File: config.mk
export PLATFORM = asap7
export DESIGN_NAME = queue_sensor_ctrl
export DESIGN_NICKNAME = d
export VERILOG_FILES = /design/src/rtl/queue_sensor_ctrl.sv
export SDC_FILE = /design/constraint.sdc
export NUM_CORES = 1
export LEC_CHECK = 0
export BUFFER_PORTS_ARGS = -buffer_cell BUFx2_ASAP7_75t_R
export CAP_MARGIN = 25
export CORE_AREA = 1 1 8.1 8.3
export CORNER = BC
export DETAILED_ROUTE_END_ITERATION = 10
export DIE_AREA = 0 0 9.1 9.3
export GPL_TIMING_DRIVEN = 0
export PLACE_DENSITY = 0.56
export SYNTH_ARGS = -nofsm -noshare
export SYNTH_HDL_FRONTEND = slang
export SYNTH_SLANG_ARGS = --single-unit
File: constraint.sdc
# times in ps, capacitances in fF
create_clock -name clk -period 250 [get_ports clk]
set_input_delay 75 -clock clk [delete_from_list [all_inputs] [get_ports clk]]
set_output_delay 75 -clock clk [all_outputs]
set_load 1 [all_outputs]
File: src/rtl/queue_sensor_ctrl.sv
`default_nettype none
// ============================================================================
//  Module      : queue_sensor_ctrl
//  Description : Debounces the entry/exit photocells of a service queue,
//                buffers detected passages in small pending counters and
//                drives an up/down queue counter through a one-cycle strobe
//                framed by SETUP and HOLD cycles. Exits are served first.
//  Revision    : 1.0 - initial release
// ============================================================================
module queue_sensor_ctrl #(
    parameter int DB_CYCLES = 4,
    parameter int PEND_W    = 2
) (
    input  logic clk,
    input  logic reset_n,
    input  logic front_pcell,
    input  logic back_pcell,
    input  logic full,
    input  logic empty,
    output logic count,
    output logic up_down,
    output logic busy,
    output logic drop_err
);

    localparam logic [3:0]        c_run_last = 4'(DB_CYCLES - 1);
    localparam logic [PEND_W-1:0] c_pend_max = {PEND_W{1'b1}};

    localparam logic [1:0] S_IDLE  = 2'd0;
    localparam logic [1:0] S_SETUP = 2'd1;
    localparam logic [1:0] S_PULSE = 2'd2;
    localparam logic [1:0] S_HOLD  = 2'd3;

    // Index 0 is the entry cell, index 1 the exit cell.
    logic [1:0] w_raw;
    logic [1:0] w_rise;
    logic [1:0] w_pend_nz;
    logic [1:0] w_take;
    logic [1:0] w_sat_drop;

    logic [1:0] r_state;
    logic [1:0] w_state_nxt;
    logic       w_sel_entry;
    logic       w_sel_exit;
    logic       w_sel_blocked;
    logic       w_count_nxt;
    logic       w_up_down_nxt;
    logic       w_drop_nxt;

    assign w_raw = {back_pcell, front_pcell};

    generate
        for (genvar i = 0; i < 2; i++) begin : g_cell
            logic              r_sync1;
            logic              r_sync2;
            logic              r_deb;
            logic              r_deb_q;
            logic [3:0]        r_run;
            logic [PEND_W-1:0] r_pend;
            logic              w_full_cnt;

            assign w_full_cnt    = (r_pend == c_pend_max);
            assign w_rise[i]     = r_deb & ~r_deb_q;
            assign w_pend_nz[i]  = |r_pend;
            // A new event is lost only when the counter is full and nothing is taken out this cycle.
            assign w_sat_drop[i] = w_rise[i] & ~w_take[i] & w_full_cnt;

            // Synchronize the raw cell and accept a new level only after a stable run.
            always_ff @(posedge clk or negedge reset_n) begin
                if (!reset_n) begin
                    r_sync1 <= 1'b0;
                    r_sync2 <= 1'b0;
                    r_deb   <= 1'b0;
                    r_deb_q <= 1'b0;
                    r_run   <= 4'd0;
                end else begin
                    r_sync1 <= w_raw[i];
                    r_sync2 <= r_sync1;
                    r_deb_q <= r_deb;
                    if (r_sync2 == r_deb) begin
                        r_run <= 4'd0;
                    end else if (r_run == c_run_last) begin
                        r_deb <= ~r_deb;
                        r_run <= 4'd0;
                    end else begin
                        r_run <= r_run + 4'd1;
                    end
                end
            end

            // Count debounced passages waiting for service; simultaneous add and take cancel.
            always_ff @(posedge clk or negedge reset_n) begin
                if (!reset_n) begin
                    r_pend <= '0;
                end else if (w_rise[i] && !w_take[i]) begin
                    if (!w_full_cnt) begin
                        r_pend <= r_pend + 1'b1;
                    end
                end else if (!w_rise[i] && w_take[i]) begin
                    r_pend <= r_pend - 1'b1;
                end
            end
        end
    endgenerate

    // Exit requests win over entry requests; full/empty only matter at selection.
    assign w_sel_exit    = (r_state == S_IDLE) & w_pend_nz[1];
    assign w_sel_entry   = (r_state == S_IDLE) & ~w_pend_nz[1] & w_pend_nz[0];
    assign w_take        = {w_sel_exit, w_sel_entry};
    assign w_sel_blocked = (w_sel_entry & full) | (w_sel_exit & empty);

    // State register.
    always_ff @(posedge clk or negedge reset_n) begin
        if (!reset_n) begin
            r_state <= S_IDLE;
        end else begin
            r_state <= w_state_nxt;
        end
    end

    // Next-state logic: a blocked selection is consumed but stays in IDLE.
    always_comb begin
        w_state_nxt = r_state;
        case (r_state)
            S_IDLE: begin
                if ((w_sel_entry || w_sel_exit) && !w_sel_blocked) begin
                    w_state_nxt = S_SETUP;
                end
            end
            S_SETUP: w_state_nxt = S_PULSE;
            S_PULSE: w_state_nxt = S_HOLD;
            default: w_state_nxt = S_IDLE;
        endcase
    end

    // Output decode: direction loads only when leaving IDLE, strobe follows PULSE.
    always_comb begin
        w_count_nxt   = (w_state_nxt == S_PULSE);
        w_up_down_nxt = up_down;
        if (r_state == S_IDLE && w_state_nxt == S_SETUP) begin
            w_up_down_nxt = w_sel_entry;
        end
        w_drop_nxt = w_sel_blocked | (|w_sat_drop);
    end

    // Registered outputs so the counter sees glitch-free strobe and direction.
    always_ff @(posedge clk or negedge reset_n) begin
        if (!reset_n) begin
            count    <= 1'b0;
            up_down  <= 1'b1;
            drop_err <= 1'b0;
        end else begin
            count    <= w_count_nxt;
            up_down  <= w_up_down_nxt;
            drop_err <= w_drop_nxt;
        end
    end

    assign busy = (r_state != S_IDLE);

endmodule
`default_nettype wire

## Word level (Yosys, flattened, before mapping)

Cells that the tools add are included.

| operators by class | value |
|---|---|
| eq/ne operators | 12 |
| divide/modulo/power cells | 0 |
| shifts and indexed selects | 0 |
| multiply operators | 0 |
| order comparisons | 0 |
| add/sub/neg operators | 6 |
| reductions and logical operators | 23 |
| bitwise operators | 22 |
| multiplexer cells | 12 |

Operators by type and width:

| cell | count |
|---|---|
| 2-to-1 mux 4 bit | 4 |
| 2-to-1 mux 2 bit | 7 |
| bitwise AND 1 bit | 11 |
| inverter 1 bit | 9 |
| adder 4 x 1 -> 4 bit, second input constant | 2 |
| == test 2 bit, second input constant | 4 |
| == test 4 x 2 -> 1 bit, second input constant | 2 |
| AND reduction 2 bit | 4 |
| logical AND 1 bit | 6 |
| case mux 2 bit (3 select lines) | 1 |
| nonzero test 2 bit | 3 |
| OR reduction 2 bit | 3 |
| zero test 1 bit | 5 |
| adder 2 x 1 -> 2 bit, second input constant | 2 |
| == test 2 x 1 -> 1 bit, second input constant | 2 |
| inequality test 2 bit, second input constant | 2 |
| subtractor 2 x 1 -> 2 bit, second input constant | 2 |
| == test 1 bit | 2 |
| zero test 2 bit | 1 |
| OR 1 bit | 2 |
| logical OR 1 bit | 1 |

| storage, ports and cells | value |
|---|---|
| bits in latches | 0 |
| memories | 0 |
| bits in registers | 25 |
| RAM bits | 0 |
| bits in read-only memories | 0 |
| input bits | 6 |

## Longest topological paths before layout

Gate-level depths: netlist of run 1.

| logic depth | value |
|---|---|
| word-level depth | 12 |
| mapped depth | 5 |

## Least setup slack after synthesis of run 1

No wires, ideal clock.

| timing | value |
|---|---|
| path type | register to register |
| start point | register r_state[1] |
| end point | register g_cell[0].r_pend[0] |
| slack | 88.7 ps |
| stages on the path, launching flop included | 6 |
| buffers on the path | 0 |
| data required time | 235.3 ps |
| data arrival time | 146.6 ps |
| period minus slack after synthesis | 161.3 ps |
| cell sequence | DFFASRHQNx1 > AND2x4 > INVx6 > AOI211x1 > XNOR2x2 > AO22x2 |

| on the way | value |
|---|---|
| word-level cells in the longest chain between the ends | 7 |
| elaborated cells between the ends (all ways) | 10 |
| classes of those cells | 1 x eq/ne; 1 x mux; 2 x bitwise; 6 x reduce/logical |

Ends and longest elaborated chain:

| what | line | RTL |
|---|---|---|
| from (decl) | 41 | `logic [1:0] r_state;` |
| from (signal assigned) | 117 | `r_state <= w_state_nxt;` |
| zero test 2 bit * | 108 | `assign w_sel_entry = (r_state == S_IDLE) & ~w_pend_nz[1] & w_pend_nz[0];` |
| bitwise AND 1 bit * (2 in a row) | 108 |  |
| zero test 1 bit | 95 | `end else if (w_rise[i] && !w_take[i]) begin` |
| logical AND 1 bit | 95 |  |
| inequality test 2 bit (no source line) / nonzero test 2 bit (equally long branches) | n/a |  |
| AND reduction 2 bit (no source line) | n/a |  |
| to (signal assigned) | 97 | `r_pend <= r_pend + 1'b1;` |
| to (signal assigned) | 100 | `r_pend <= r_pend - 1'b1;` |
| to (decl) | 59 | `logic [PEND_W-1:0] r_pend;` |

Every way passes the cells marked *; elsewhere a longest branch is shown, timed or not.
A chain may end at the register's enable or synchronous reset.

## Final worst setup path of run 1

| timing | value |
|---|---|
| start point | register r_state[1] |
| end point | output port busy |

| on the way | value |
|---|---|
| word-level cells in the longest chain between the ends | 1 |

Ends and longest elaborated chain:

| what | line | RTL |
|---|---|---|
| nonzero test 2 bit | 159 | `assign busy = (r_state != S_IDLE);` |
| to (decl) | 22 | `output logic busy,` |

Every way passes these cells.

==> results of run 1 <==
-- power groups by stage --
stage / registers [W] / logic [W] / clock network (W)
3_3_place_gp: 0.000255 / 0.000286 / 0
6_report: 0.000251 / 0.000290 / 0.0000652
2_1_floorplan: 0.000251 / 0.000257 / 0
3_5_place_dp: 0.000256 / 0.000292 / 0
4_1_cts: 0.000252 / 0.000292 / 0.0000674
5_1_grt: 0.000255 / 0.000303 / 0.0000720
-- area by class of cell --
class / instances / area (sq um)
Fill cell: 256 / 29.1
Sequential cell: 25 / 9.48
Multi-Input combinational cell: 63 / 6.77
Tap cell: 52 / 1.52
Tie cell: 25 / 1.09
Timing Repair Buffer: 9 / 0.656
Inverter: 13 / 0.642
Clock buffer: 4 / 0.292
Buffer: 1 / 0.0875
-- per-stage QoR --
stage                     total power [W]  utilization, %
after floorplan                  0.000508               -
after detailed placement         0.000548            40.8
after global placement           0.000540            40.8
after CTS                        0.000612            41.3
final                            0.000607            41.3
after global routing             0.000631            41.3
-- worst paths after layout --
kind                                   start                   to  slack, ps
setup reg to reg                  r_state[1]  g_cell[0].r_pend[0]         78
max in group asynchronous            reset_n              up_down        168
min in group asynchronous            reset_n  g_cell[0].r_pend[0]         45
hold reg to reg            g_cell[0].r_sync1    g_cell[0].r_sync2         31
hold / removal             g_cell[0].r_sync1    g_cell[0].r_sync2         31
setup / recovery                  r_state[1]                 busy         37
-- cells by family after synthesis --
| group | share of synthesized area [%] |
|---|---|
| AND/OR/NAND/NOR | 16.7 |
| buffers and inverters | 4.28 |
| flip-flops | 55.7 |
| other | 0.257 |
| AO/OA/AOI/OAI | 17.4 |
| XOR/XNOR | 5.66 |
-- layer usage --
layer | vias to the layer above | routed length [um] | share of wire (%)
M1 | 389 | - | -
M2 | 574 | 88 | 37
M3 | 27 | 129 | 54
M4 | 5 | 16 | 6.7
M5 | 0 | 4 | 1.7
M6 | 0 | 0 | 0
M7 | - | 0 | 0
-- placed cells by master (no fill, tap or decap), drive strengths merged --
| cell type | count |
|---|---|
| AO32 | 1 |
| NOR2 | 7 |
| AO22 | 1 |
| AND3 | 5 |
| OA21 | 5 |
| AND2 | 9 |
| AND4 | 1 |
| XOR2 | 5 |
| BUF | 14 |
| AO221 | 1 |
| NAND2 | 4 |
| OR4 | 2 |
| INV | 13 |
| XNOR2 | 1 |
| AOI211 | 1 |
| OR3 | 3 |
| AO21 | 5 |
| AOI21 | 6 |
| DFFASRHQN | 25 |
| OAI21 | 5 |
| TIEHI | 25 |
| OA211 | 1 |
-- state kept, by name, indices dropped and copies added (netlist names) --
register        cells
g_cell.r_deb        2
r_state             2
g_cell.r_deb_q      2
g_cell.r_run        8
g_cell.r_sync2      2
count               1
drop_err            1
up_down             1
g_cell.r_sync1      2
g_cell.r_pend       4
-- critical path: cells and delay by family, from the launching register on --
family / cells / cell delay [ps]
flip-flops: 1 / 55
AND/OR/NAND/NOR: 1 / 24
buffers and inverters: 2 / 21
==> qor.txt, run 1 <==
status -> finished, final reports clean
Hold Crit Class -> flip-flop to flip-flop
crit-path max cell delay -> 55 ps
RSZ-0062 raised after global routing -> no
Comb pwr share -> 47.9%
core box area -> 49.7 sq um
CTS tree -> done
Syn Area/Cell -> 0.165 sq um
total length of routed wires -> 238 um
# hold bufs at CTS -> 0
Final Hold Slack -> 31.5 ps
Internal Power -> 0.000377 W
Die ar. -> 84.6 sq um
# setup viols final -> 0
Final Critical Period -> 213 ps
placed cells -> 188
grt total ovfl -> 0
Clock Latency Late Sink -> 36 ps
setup_tns -> 0 ps
Max Slew Vio Count -> 0
Yosys top cell area share -> 55.7%
Max-Cap Viols -> 0
GPL Wtd Cong -> 0.486
Reg clk slew, reported paths -> 30 ps
nets@finish -> 147
Top-Level Pins -> 10
Synth Register Bits -> 25
final instance area -> 20.5 sq um
TritonCTS buffer count -> 3
Tightest Pin Transition -> 82.9 ps
Synth area leaders -> DFFASRHQNx1, XOR2x2, AND2x2, AOI21x1, NOR2x1
Max IR drop VDD -> 4.35 mV
root cell of the clock tree -> BUFx2
FP Rows -> 26
Worst Path Max Fanout -> 6
Critical-path top delay cell -> DFFASRHQNx1
CP Cell Sequence -> AND2x4 -> INVx6 -> BUFx2
clock network power share -> 10.7%
Reg2Reg Depth -> 5
Synth Cell Area -> 17.0 sq um
cell area power density -> 29,600 nW/um^2
GR Layer Usage M4 -> 1.41%
final worst-path setup slack -> 37.4 ps
Final Cycle Share -> 85.1%
Crit Path Category -> flip-flop to primary output
switch share -> 37.8%
normalized max-slew margin -> 74.1%
Sw Pwr -> 0.000229 W
WP data required -> 175 ps
crit path launch type -> flip-flop
Area growth syn-to-layout -> 20.7%
antenna cells -> 0
post-CTS sizing -> 0
DP Area -> 20.2 sq um
grt peak-use layer -> M3
First DRT Iteration DRCs -> 27
global-route wire length before repair -> 404 um
DIE WIDTH -> 9.10 um
H-tree depth -> 1
M3 usage -> 7.88%
die height -> 9.30 um
Non-Filler Instances -> 192
drt first pass iters -> 2
Synth Warn # -> 1
most common cell in the synthesized netlist -> DFFASRHQNx1
ys flop type -> DFFASRHQNx1
largest area contributor in the netlist -> DFFASRHQNx1
number of vias per cell -> 5.18
fraction of registers with async set/reset -> 100%
Fin Clk Skew -> 2.94 ps
port bufs -> 9
Worst setup EP type -> primary output
pre-CTS WS -> 80.8 ps
WL/cell -> 1.24 um
global-route usage over all layers -> 3.76%
fraction of layout cells with a size suffix above 1 -> 29.3%
Fin. Hold Viols -> 0
sequential share of the synthesized area -> 55.7%
library cells used by synthesis -> 25
CTS Sinks -> 25
list of most frequent post-synthesis cells -> DFFASRHQNx1, INVx1, AND2x2, NOR2x1, AOI21x1
CTS Buffer Depth -> 2
Vias -> 995
DRC violation count after routing -> 0
M2 Usage GRT -> 7.74%
# Post-CTS Setup Buffers -> 0
Post-Syn Instances -> 103
Hold Path Depth -> 1
static leakage -> 8.73 nW
crit path DAT -> 138 ps
Final ANT Viol Nets -> 0
Reg power frac -> 41.4%
DP HPWL -> 183 um
largest net degree at the start of global routing -> 26
FMAX -> 4700 MHz
number of global-route vias before repair -> 995
Initial Util -> 34.3%
(Power assumes the default switching activity.)
==> inputs of run 2 (changes only) <==
--- a/config.mk
+++ b/config.mk
@@ -12,7 +12,8 @@
 export DETAILED_ROUTE_END_ITERATION = 10
 export DIE_AREA = 0 0 9.1 9.3
 export GPL_TIMING_DRIVEN = 0
-export PLACE_DENSITY = 0.56
+export PLACE_DENSITY = 0.54
+export REMOVE_ABC_BUFFERS = 1
 export SYNTH_ARGS = -nofsm -noshare
 export SYNTH_HDL_FRONTEND = slang
 export SYNTH_SLANG_ARGS = --single-unit
==> run 2 against run 1 <==
Against the previous run: first-iteration DRC count is 78% lower; final area is 0.43% lower; combinational power is 4% lower; sequential power is 3% higher; total power is 0.84% lower; cell count is 0.52% lower; routed wire length is 2.9% lower; sequential share of layout area is 0.20 points higher; clock skew is 0.11 ps higher; sequential cell count stayed put; highest routed layer unchanged.
==> qor.txt, run 2 (synthesis gave the netlist of run 1 again) <==
fraction of layout cells with a size suffix above 1 -> 28.8% (-0.51 points)
CTS tree -> done
global-route wire length before repair -> 406 um (+0.50%)
# setup viols final -> 0 (unchanged)
First DRT Iteration DRCs -> 6 (-78%)
grt total ovfl -> 0 (unchanged)
Fin Clk Skew -> 3.05 ps (+0.109 ps)
Hold Crit Class -> flip-flop to flip-flop
Top-Level Pins -> 10 (unchanged)
final instance area -> 20.4 sq um (-0.43%)
normalized max-slew margin -> 73.9% (-0.22 points)
Internal Power -> 0.000374 W (-0.98%)
antenna cells -> 0 (unchanged)
commonest non-fill, non-tap cells in the layout -> DFFASRHQNx1, TIEHIx1, BUFx2, INVx1, AND2x2
Final ANT Viol Nets -> 0 (unchanged)
CTS Sinks -> 25 (unchanged)
worst path buffer plus inverter count -> 2 (unchanged)
FMAX -> 4700 MHz (-0.11%)
drt first pass iters -> 2 (unchanged)
Critical-path top delay cell -> DFFASRHQNx1
Max-Cap Viols -> 0 (unchanged)
# Post-CTS Setup Buffers -> 0 (unchanged)
Final Cycle Share -> 85.1% (+0.095 points)
Non-Filler Instances -> 191 (-0.52%)
# hold bufs at CTS -> 0 (unchanged)
Top reg by flops -> g_cell.r_run
H-tree depth -> 1 (unchanged)
static leakage -> 8.67 nW (-0.77%)
crit path DAT -> 138 ps (about the same)
Top Registers -> g_cell.r_run x8, g_cell.r_pend x4
Max IR drop VDD -> 3.74 mV (-14%)
port bufs -> 9 (unchanged)
reg-to-reg setup timing slack -> 77 ps (about the same)
global-route usage over all layers -> 3.74% (-0.017 points)
Reg power frac -> 42.8% (+1.4 points)
Area growth syn-to-layout -> 20.1%
root cell of the clock tree -> BUFx2
FP Rows -> 26 (unchanged)
Initial Util -> 34.3% (unchanged)
TritonCTS buffer count -> 3 (unchanged)
DP Area -> 20.1 sq um (-0.43%)
Layout fillers -> 259 (+1.2%)
Worst Path Max Fanout -> 6 (unchanged)
placed cells -> 187 (-0.53%)
DRC violation count after routing -> 0 (unchanged)
switch share -> 37.9% (+0.090 points)
Max Slew Vio Count -> 0 (unchanged)
Tightest Pin Transition -> 83.6 ps (+0.712 ps)
Fin. Hold Viols -> 0 (unchanged)
status -> finished, final reports clean
Die ar. -> 84.6 sq um (unchanged)
CP Cell Sequence -> AND2x4 -> INVx6 -> BUFx2
DIE WIDTH -> 9.10 um (unchanged)
die height -> 9.30 um (unchanged)
max reg flops -> 8 (unchanged)
Reg clk slew, reported paths -> 30 ps (about the same)
clock network power share -> 10.8% (about the same)
cell area power density -> 29,400 nW/um^2 (-0.41%)
crit path launch type -> flip-flop
nets@finish -> 146 (-0.68%)
Clock Latency Late Sink -> 36 ps (about the same)
Sw Pwr -> 0.000228 W (-0.60%)
DP HPWL -> 173 um (-5.7%)
WL/cell -> 1.21 um (-2.4%)
WP data required -> 175 ps (about the same)
Crit path max-delay family -> flip-flops
number of global-route vias before repair -> 914 (-8.1%)
largest net degree at the start of global routing -> 26 (unchanged)
number of vias per cell -> 5.18 (about the same)
RSZ-0062 raised after global routing -> no
core box area -> 49.7 sq um (unchanged)
CTS Buffer Depth -> 2 (unchanged)
Crit Path Category -> flip-flop to primary output
GPL Wtd Cong -> 0.524 (+7.7%)
total length of routed wires -> 231 um (-2.9%)
crit-path max cell delay -> 56 ps (about the same)
Comb pwr share -> 46.4% (-1.5 points)
setup_tns -> 0 ps (unchanged)
post-CTS sizing -> 0 (unchanged)
Final Critical Period -> 213 ps (+0.237 ps)
Vias -> 989 (-0.60%)
Worst setup EP type -> primary output
==> run 2: cell type report <==
| type | instances | area, sq um | share of cell area, % |
|---|---|---|---|
| clock buffers | 4 | 0.292 | 1.43 |
| inverters | 13 | 0.642 | 3.14 |
| multi-input cells | 63 | 6.77 | 33.1 |
| flip-flops and latches | 25 | 9.48 | 46.4 |
| well taps | 52 | 1.52 | 7.42 |
| tie cells | 25 | 1.09 | 5.35 |
| repair buffers | 9 | 0.656 | 3.21 |
==> run 2: power by group through the flow <==
stage	Sequential, W	Combinational (W)	Clock, W
6_report	0.000258	0.000279	0.0000650
5_1_grt	0.000262	0.000292	0.0000714
4_1_cts	0.000258	0.000280	0.0000681
3_5_place_dp	0.000263	0.000279	0
3_3_place_gp	0.000262	0.000274	0
2_1_floorplan	0.000257	0.000246	0
==> run 2: worst paths after layout <==
kind / depth (start not counted) / to / startpoint
worst max-delay path: 3 / busy / r_state[1]
worst min-delay path: 1 / g_cell[1].r_sync2 / g_cell[1].r_sync1
worst max register to register: 5 / g_cell[0].r_pend[0] / r_state[1]
worst min register to register: 1 / g_cell[1].r_sync2 / g_cell[1].r_sync1
max in group asynchronous: 1 / up_down / reset_n
min in group asynchronous: 1 / g_cell[0].r_pend[0] / reset_n
==> run 2: metal layers <==
metal / wire, um / vias up / share of wire, % / global-route usage (%)
M1: - / 387 / - / -
M2: 94 / 569 / 41 / 8.44
M3: 118 / 31 / 51 / 7.33
M4: 17 / 2 / 7.4 / 1.46
M5: 2 / 0 / 0.87 / 1.05
M6: 0 / 0 / 0 / 0
M7: 0 / - / 0 / 0
==> run 2: stage by stage <==
stage	util, %	hold WS (ps)	worst slack [ps]	total power (W)
2_1_floorplan	-	30.8	88.7	0.000503
3_3_place_gp	40.6	31.1	80.9	0.000536
3_5_place_dp	40.6	31.3	80.4	0.000542
4_1_cts	41.2	29.7	35.8	0.000606
5_1_grt	41.2	29.5	31.5	0.000626
6_report	41.2	29.4	37.1	0.000602
==> inputs of run 3 (changes only) <==
--- a/config.mk
+++ b/config.mk
@@ -12,7 +12,7 @@
 export DETAILED_ROUTE_END_ITERATION = 10
 export DIE_AREA = 0 0 9.1 9.3
 export GPL_TIMING_DRIVEN = 0
-export PLACE_DENSITY = 0.54
+export PLACE_DENSITY = 0.56
 export REMOVE_ABC_BUFFERS = 1
 export SYNTH_ARGS = -nofsm -noshare
 export SYNTH_HDL_FRONTEND = slang
==> constraint.sdc (replaced) <==
# times in ps, capacitances in fF
create_clock -name clk -period 175 [get_ports clk]
set_input_delay 52.5 -clock clk [delete_from_list [all_inputs] [get_ports clk]]
set_output_delay 52.5 -clock clk [all_outputs]
set_load 1 [all_outputs]
==> run 3 against run 2 <==
Against the previous run: the flow now finishes with violations (setup timing); clock skew increased by 0.38 ps; final area increased by 4.6%; worst hold slack got worse by 18 ps.
==> qor.txt, run 3 (synthesis gave the netlist of run 1 again) <==
nets@finish -> 154 (+5.5%)
# setup viols final -> 1 (+1)
Reg clk slew, reported paths -> 31 ps (about the same)
Final Cycle Share -> 101%
final worst-path setup slack -> -1.25 ps (-38.4 ps)
M2 wire length -> 91 um (-3.2%)
CTS Buffer Depth -> 2 (unchanged)
clock network power share -> 13.2% (+2.4 points)
Clock Latency Late Sink -> 36 ps (about the same)
placed cells -> 187 (unchanged)
antenna cells -> 0 (unchanged)
Final Hold Slack -> 11.5 ps (-17.9 ps)
commonest non-fill, non-tap cells in the layout -> DFFASRHQNx1, TIEHIx1, INVx1, BUFx2
Fin Clk Skew -> 3.43 ps (+0.382 ps)
crit path DAT -> 124 ps (-14 ps)
root cell of the clock tree -> BUFx2
M4 Wirelength -> 19 um (+12%)
Comb pwr share -> 48.9% (+2.5 points)
First DRT Iteration DRCs -> 27 (+21)
FP Rows -> 26 (unchanged)
Sw Pwr -> 0.000339 W (+49%)
Top-Level Pins -> 10 (unchanged)
Top Registers -> g_cell.r_run x8, g_cell.r_pend x4
normalized max-slew margin -> 73.7% (-0.14 points)
Final Util -> 43.0% (+1.9 points)
largest net degree at the start of global routing -> 26 (unchanged)
Top reg by flops -> g_cell.r_run
cell area power density -> 44,700 nW/um^2 (+52%)
Vias -> 1,011 (+2.2%)
Non-Filler Instances -> 199 (+4.2%)
CTS Sinks -> 25 (unchanged)
global-route usage over all layers -> 3.64% (-0.10 points)
Worst Path Max Fanout -> 2 (-4)
Layout fillers -> 253 (-2.3%)
switch share -> 35.5% (-2.4 points)
TritonCTS buffer count -> 3 (unchanged)
global-route wire length before repair -> 399 um (-1.7%)
Reg power frac -> 38.0% (-4.8 points)
Area growth syn-to-layout -> 25.6%
Final Critical Period -> 176 ps
DIE WIDTH -> 9.10 um (unchanged)
max reg flops -> 8 (unchanged)
failing checks -> setup timing
fraction of layout cells with a size suffix above 1 -> 32.7% (+3.9 points)
core box area -> 49.7 sq um (unchanged)
H-tree depth -> 1 (unchanged)
CTS tree -> done
Hold Path Depth -> 1 (unchanged)
WP data required -> 123 ps (-52 ps)
number of vias per cell -> 5.08 (-1.9%)
FMAX -> 5670 MHz
GPL Wtd Cong -> 0.540 (+3.1%)
Internal Power -> 0.000617 W (+65%)
Final ANT Viol Nets -> 0 (unchanged)
Max Slew Vio Count -> 0 (unchanged)
crit path launch type -> flip-flop
WL/cell -> 1.17 um (-3.6%)
static leakage -> 9.58 nW (+11%)
Max-Cap Viols -> 0 (unchanged)
Initial Util -> 34.3% (unchanged)
DRC violation count after routing -> 0 (unchanged)
Fin. Hold Viols -> 0 (unchanged)
Reg2Reg Depth -> 5 (unchanged)
Worst setup EP type -> primary output
Crit Path Category -> flip-flop to primary output
Die ar. -> 84.6 sq um (unchanged)
Tightest Pin Transition -> 84.0 ps (+0.434 ps)
Hold Crit Class -> input pin to flip-flop
status -> complete, but fails checks
total length of routed wires -> 232 um (+0.43%)
grt total ovfl -> 0 (unchanged)
number of global-route vias before repair -> 953 (+4.3%)
WL M3 -> 120 um (+1.7%)
Max IR drop VDD -> 6.95 mV (+86%)
port bufs -> 9 (unchanged)
DP HPWL -> 166 um (-3.8%)
pre-CTS WS -> 5.94 ps (-74.5 ps)
RSZ-0062 raised after global routing -> yes
drt first pass iters -> 2 (unchanged)
die height -> 9.30 um (unchanged)
[run 3: changes by cell type in the layout (fill, tap and decap cells not counted)]
| cell | before | now |
|---|---|---|
| BUFx3 | 0 | 8 |
| BUFx2 | 13 | 11 |
| BUFx12 | 0 | 1 |
| BUFx6f | 0 | 1 |
[run 3: metal layers]
| metal | up-vias | GRT usage (%) | part of all wire (%) |
|---|---|---|---|
| M5 | 0 | 0.901 | 0.43 |
| M1 | 403 | - | - |
| M4 | 2 | 1.66 | 8.2 |
| M6 | 0 | 0 | 0 |
| M7 | - | 0 | 0 |
| M3 | 25 | 7.14 | 52 |
| M2 | 581 | 8.08 | 39 |
[run 3: power by group through the flow]
stage	combinational (W)	clock, W	sequential [W]
4_1_cts	0.000447	0.000130	0.000365
3_5_place_dp	0.000397	0	0.000375
6_report	0.000467	0.000126	0.000363
5_1_grt	0.000489	0.000134	0.000368
3_3_place_gp	0.000392	0	0.000374
2_1_floorplan	0.000351	0	0.000367
[run 3: critical path: stages, from the launching register on]
cell         delay, ps
DFFASRHQNx1         49
AND2x4              21
INVx6                6
BUFx6f              10
[run 3: metrics by stage]
| step | total power (W) | TNS [ps] | instance area, sq um |
|---|---|---|---|
| floorplan | 0.000719 | 0 | 18.0 |
| global placement | 0.000765 | 0 | 20.1 |
| detailed placement | 0.000773 | 0 | 20.1 |
| CTS | 0.000942 | -2.40 | 21.1 |
| global route | 0.000991 | -13.4 | 21.4 |
| finish | 0.000956 | -1.25 | 21.4 |
[run 3: what timing repair did]
action / in CTS / in global routing
resized for setup: 2 / 0
setup buffers: 5 / 3
endpoints found under the setup margin: 2 / 3
hold buffers: 0 / 0
pin swaps: 2 / 2
[run 3: final cells by class]
type                       count  area (sq um)  area share (%)
clock buffer                   4         0.452            2.11
timing repair buffer          17          1.43            6.68
multi-input combinational     63          6.77            31.7
sequential                    25          9.48            44.3
inverter                      13         0.642            3.00
tie                           25          1.09            5.12
tap                           52          1.52            7.09
[run 3: final timing paths]
path | end | from | slack, ps
hold / removal | g_cell[1].r_sync1 | back_pcell | 12
max in group asynchronous | up_down | reset_n | 114
setup reg to reg | g_cell[0].r_pend[0] | g_cell[1].r_pend[0] | 0.09
min in group asynchronous | g_cell[1].r_pend[1] | reset_n | 24
hold reg to reg | g_cell[0].r_sync2 | g_cell[0].r_sync1 | 29
setup / recovery | busy | r_state[0] | -1
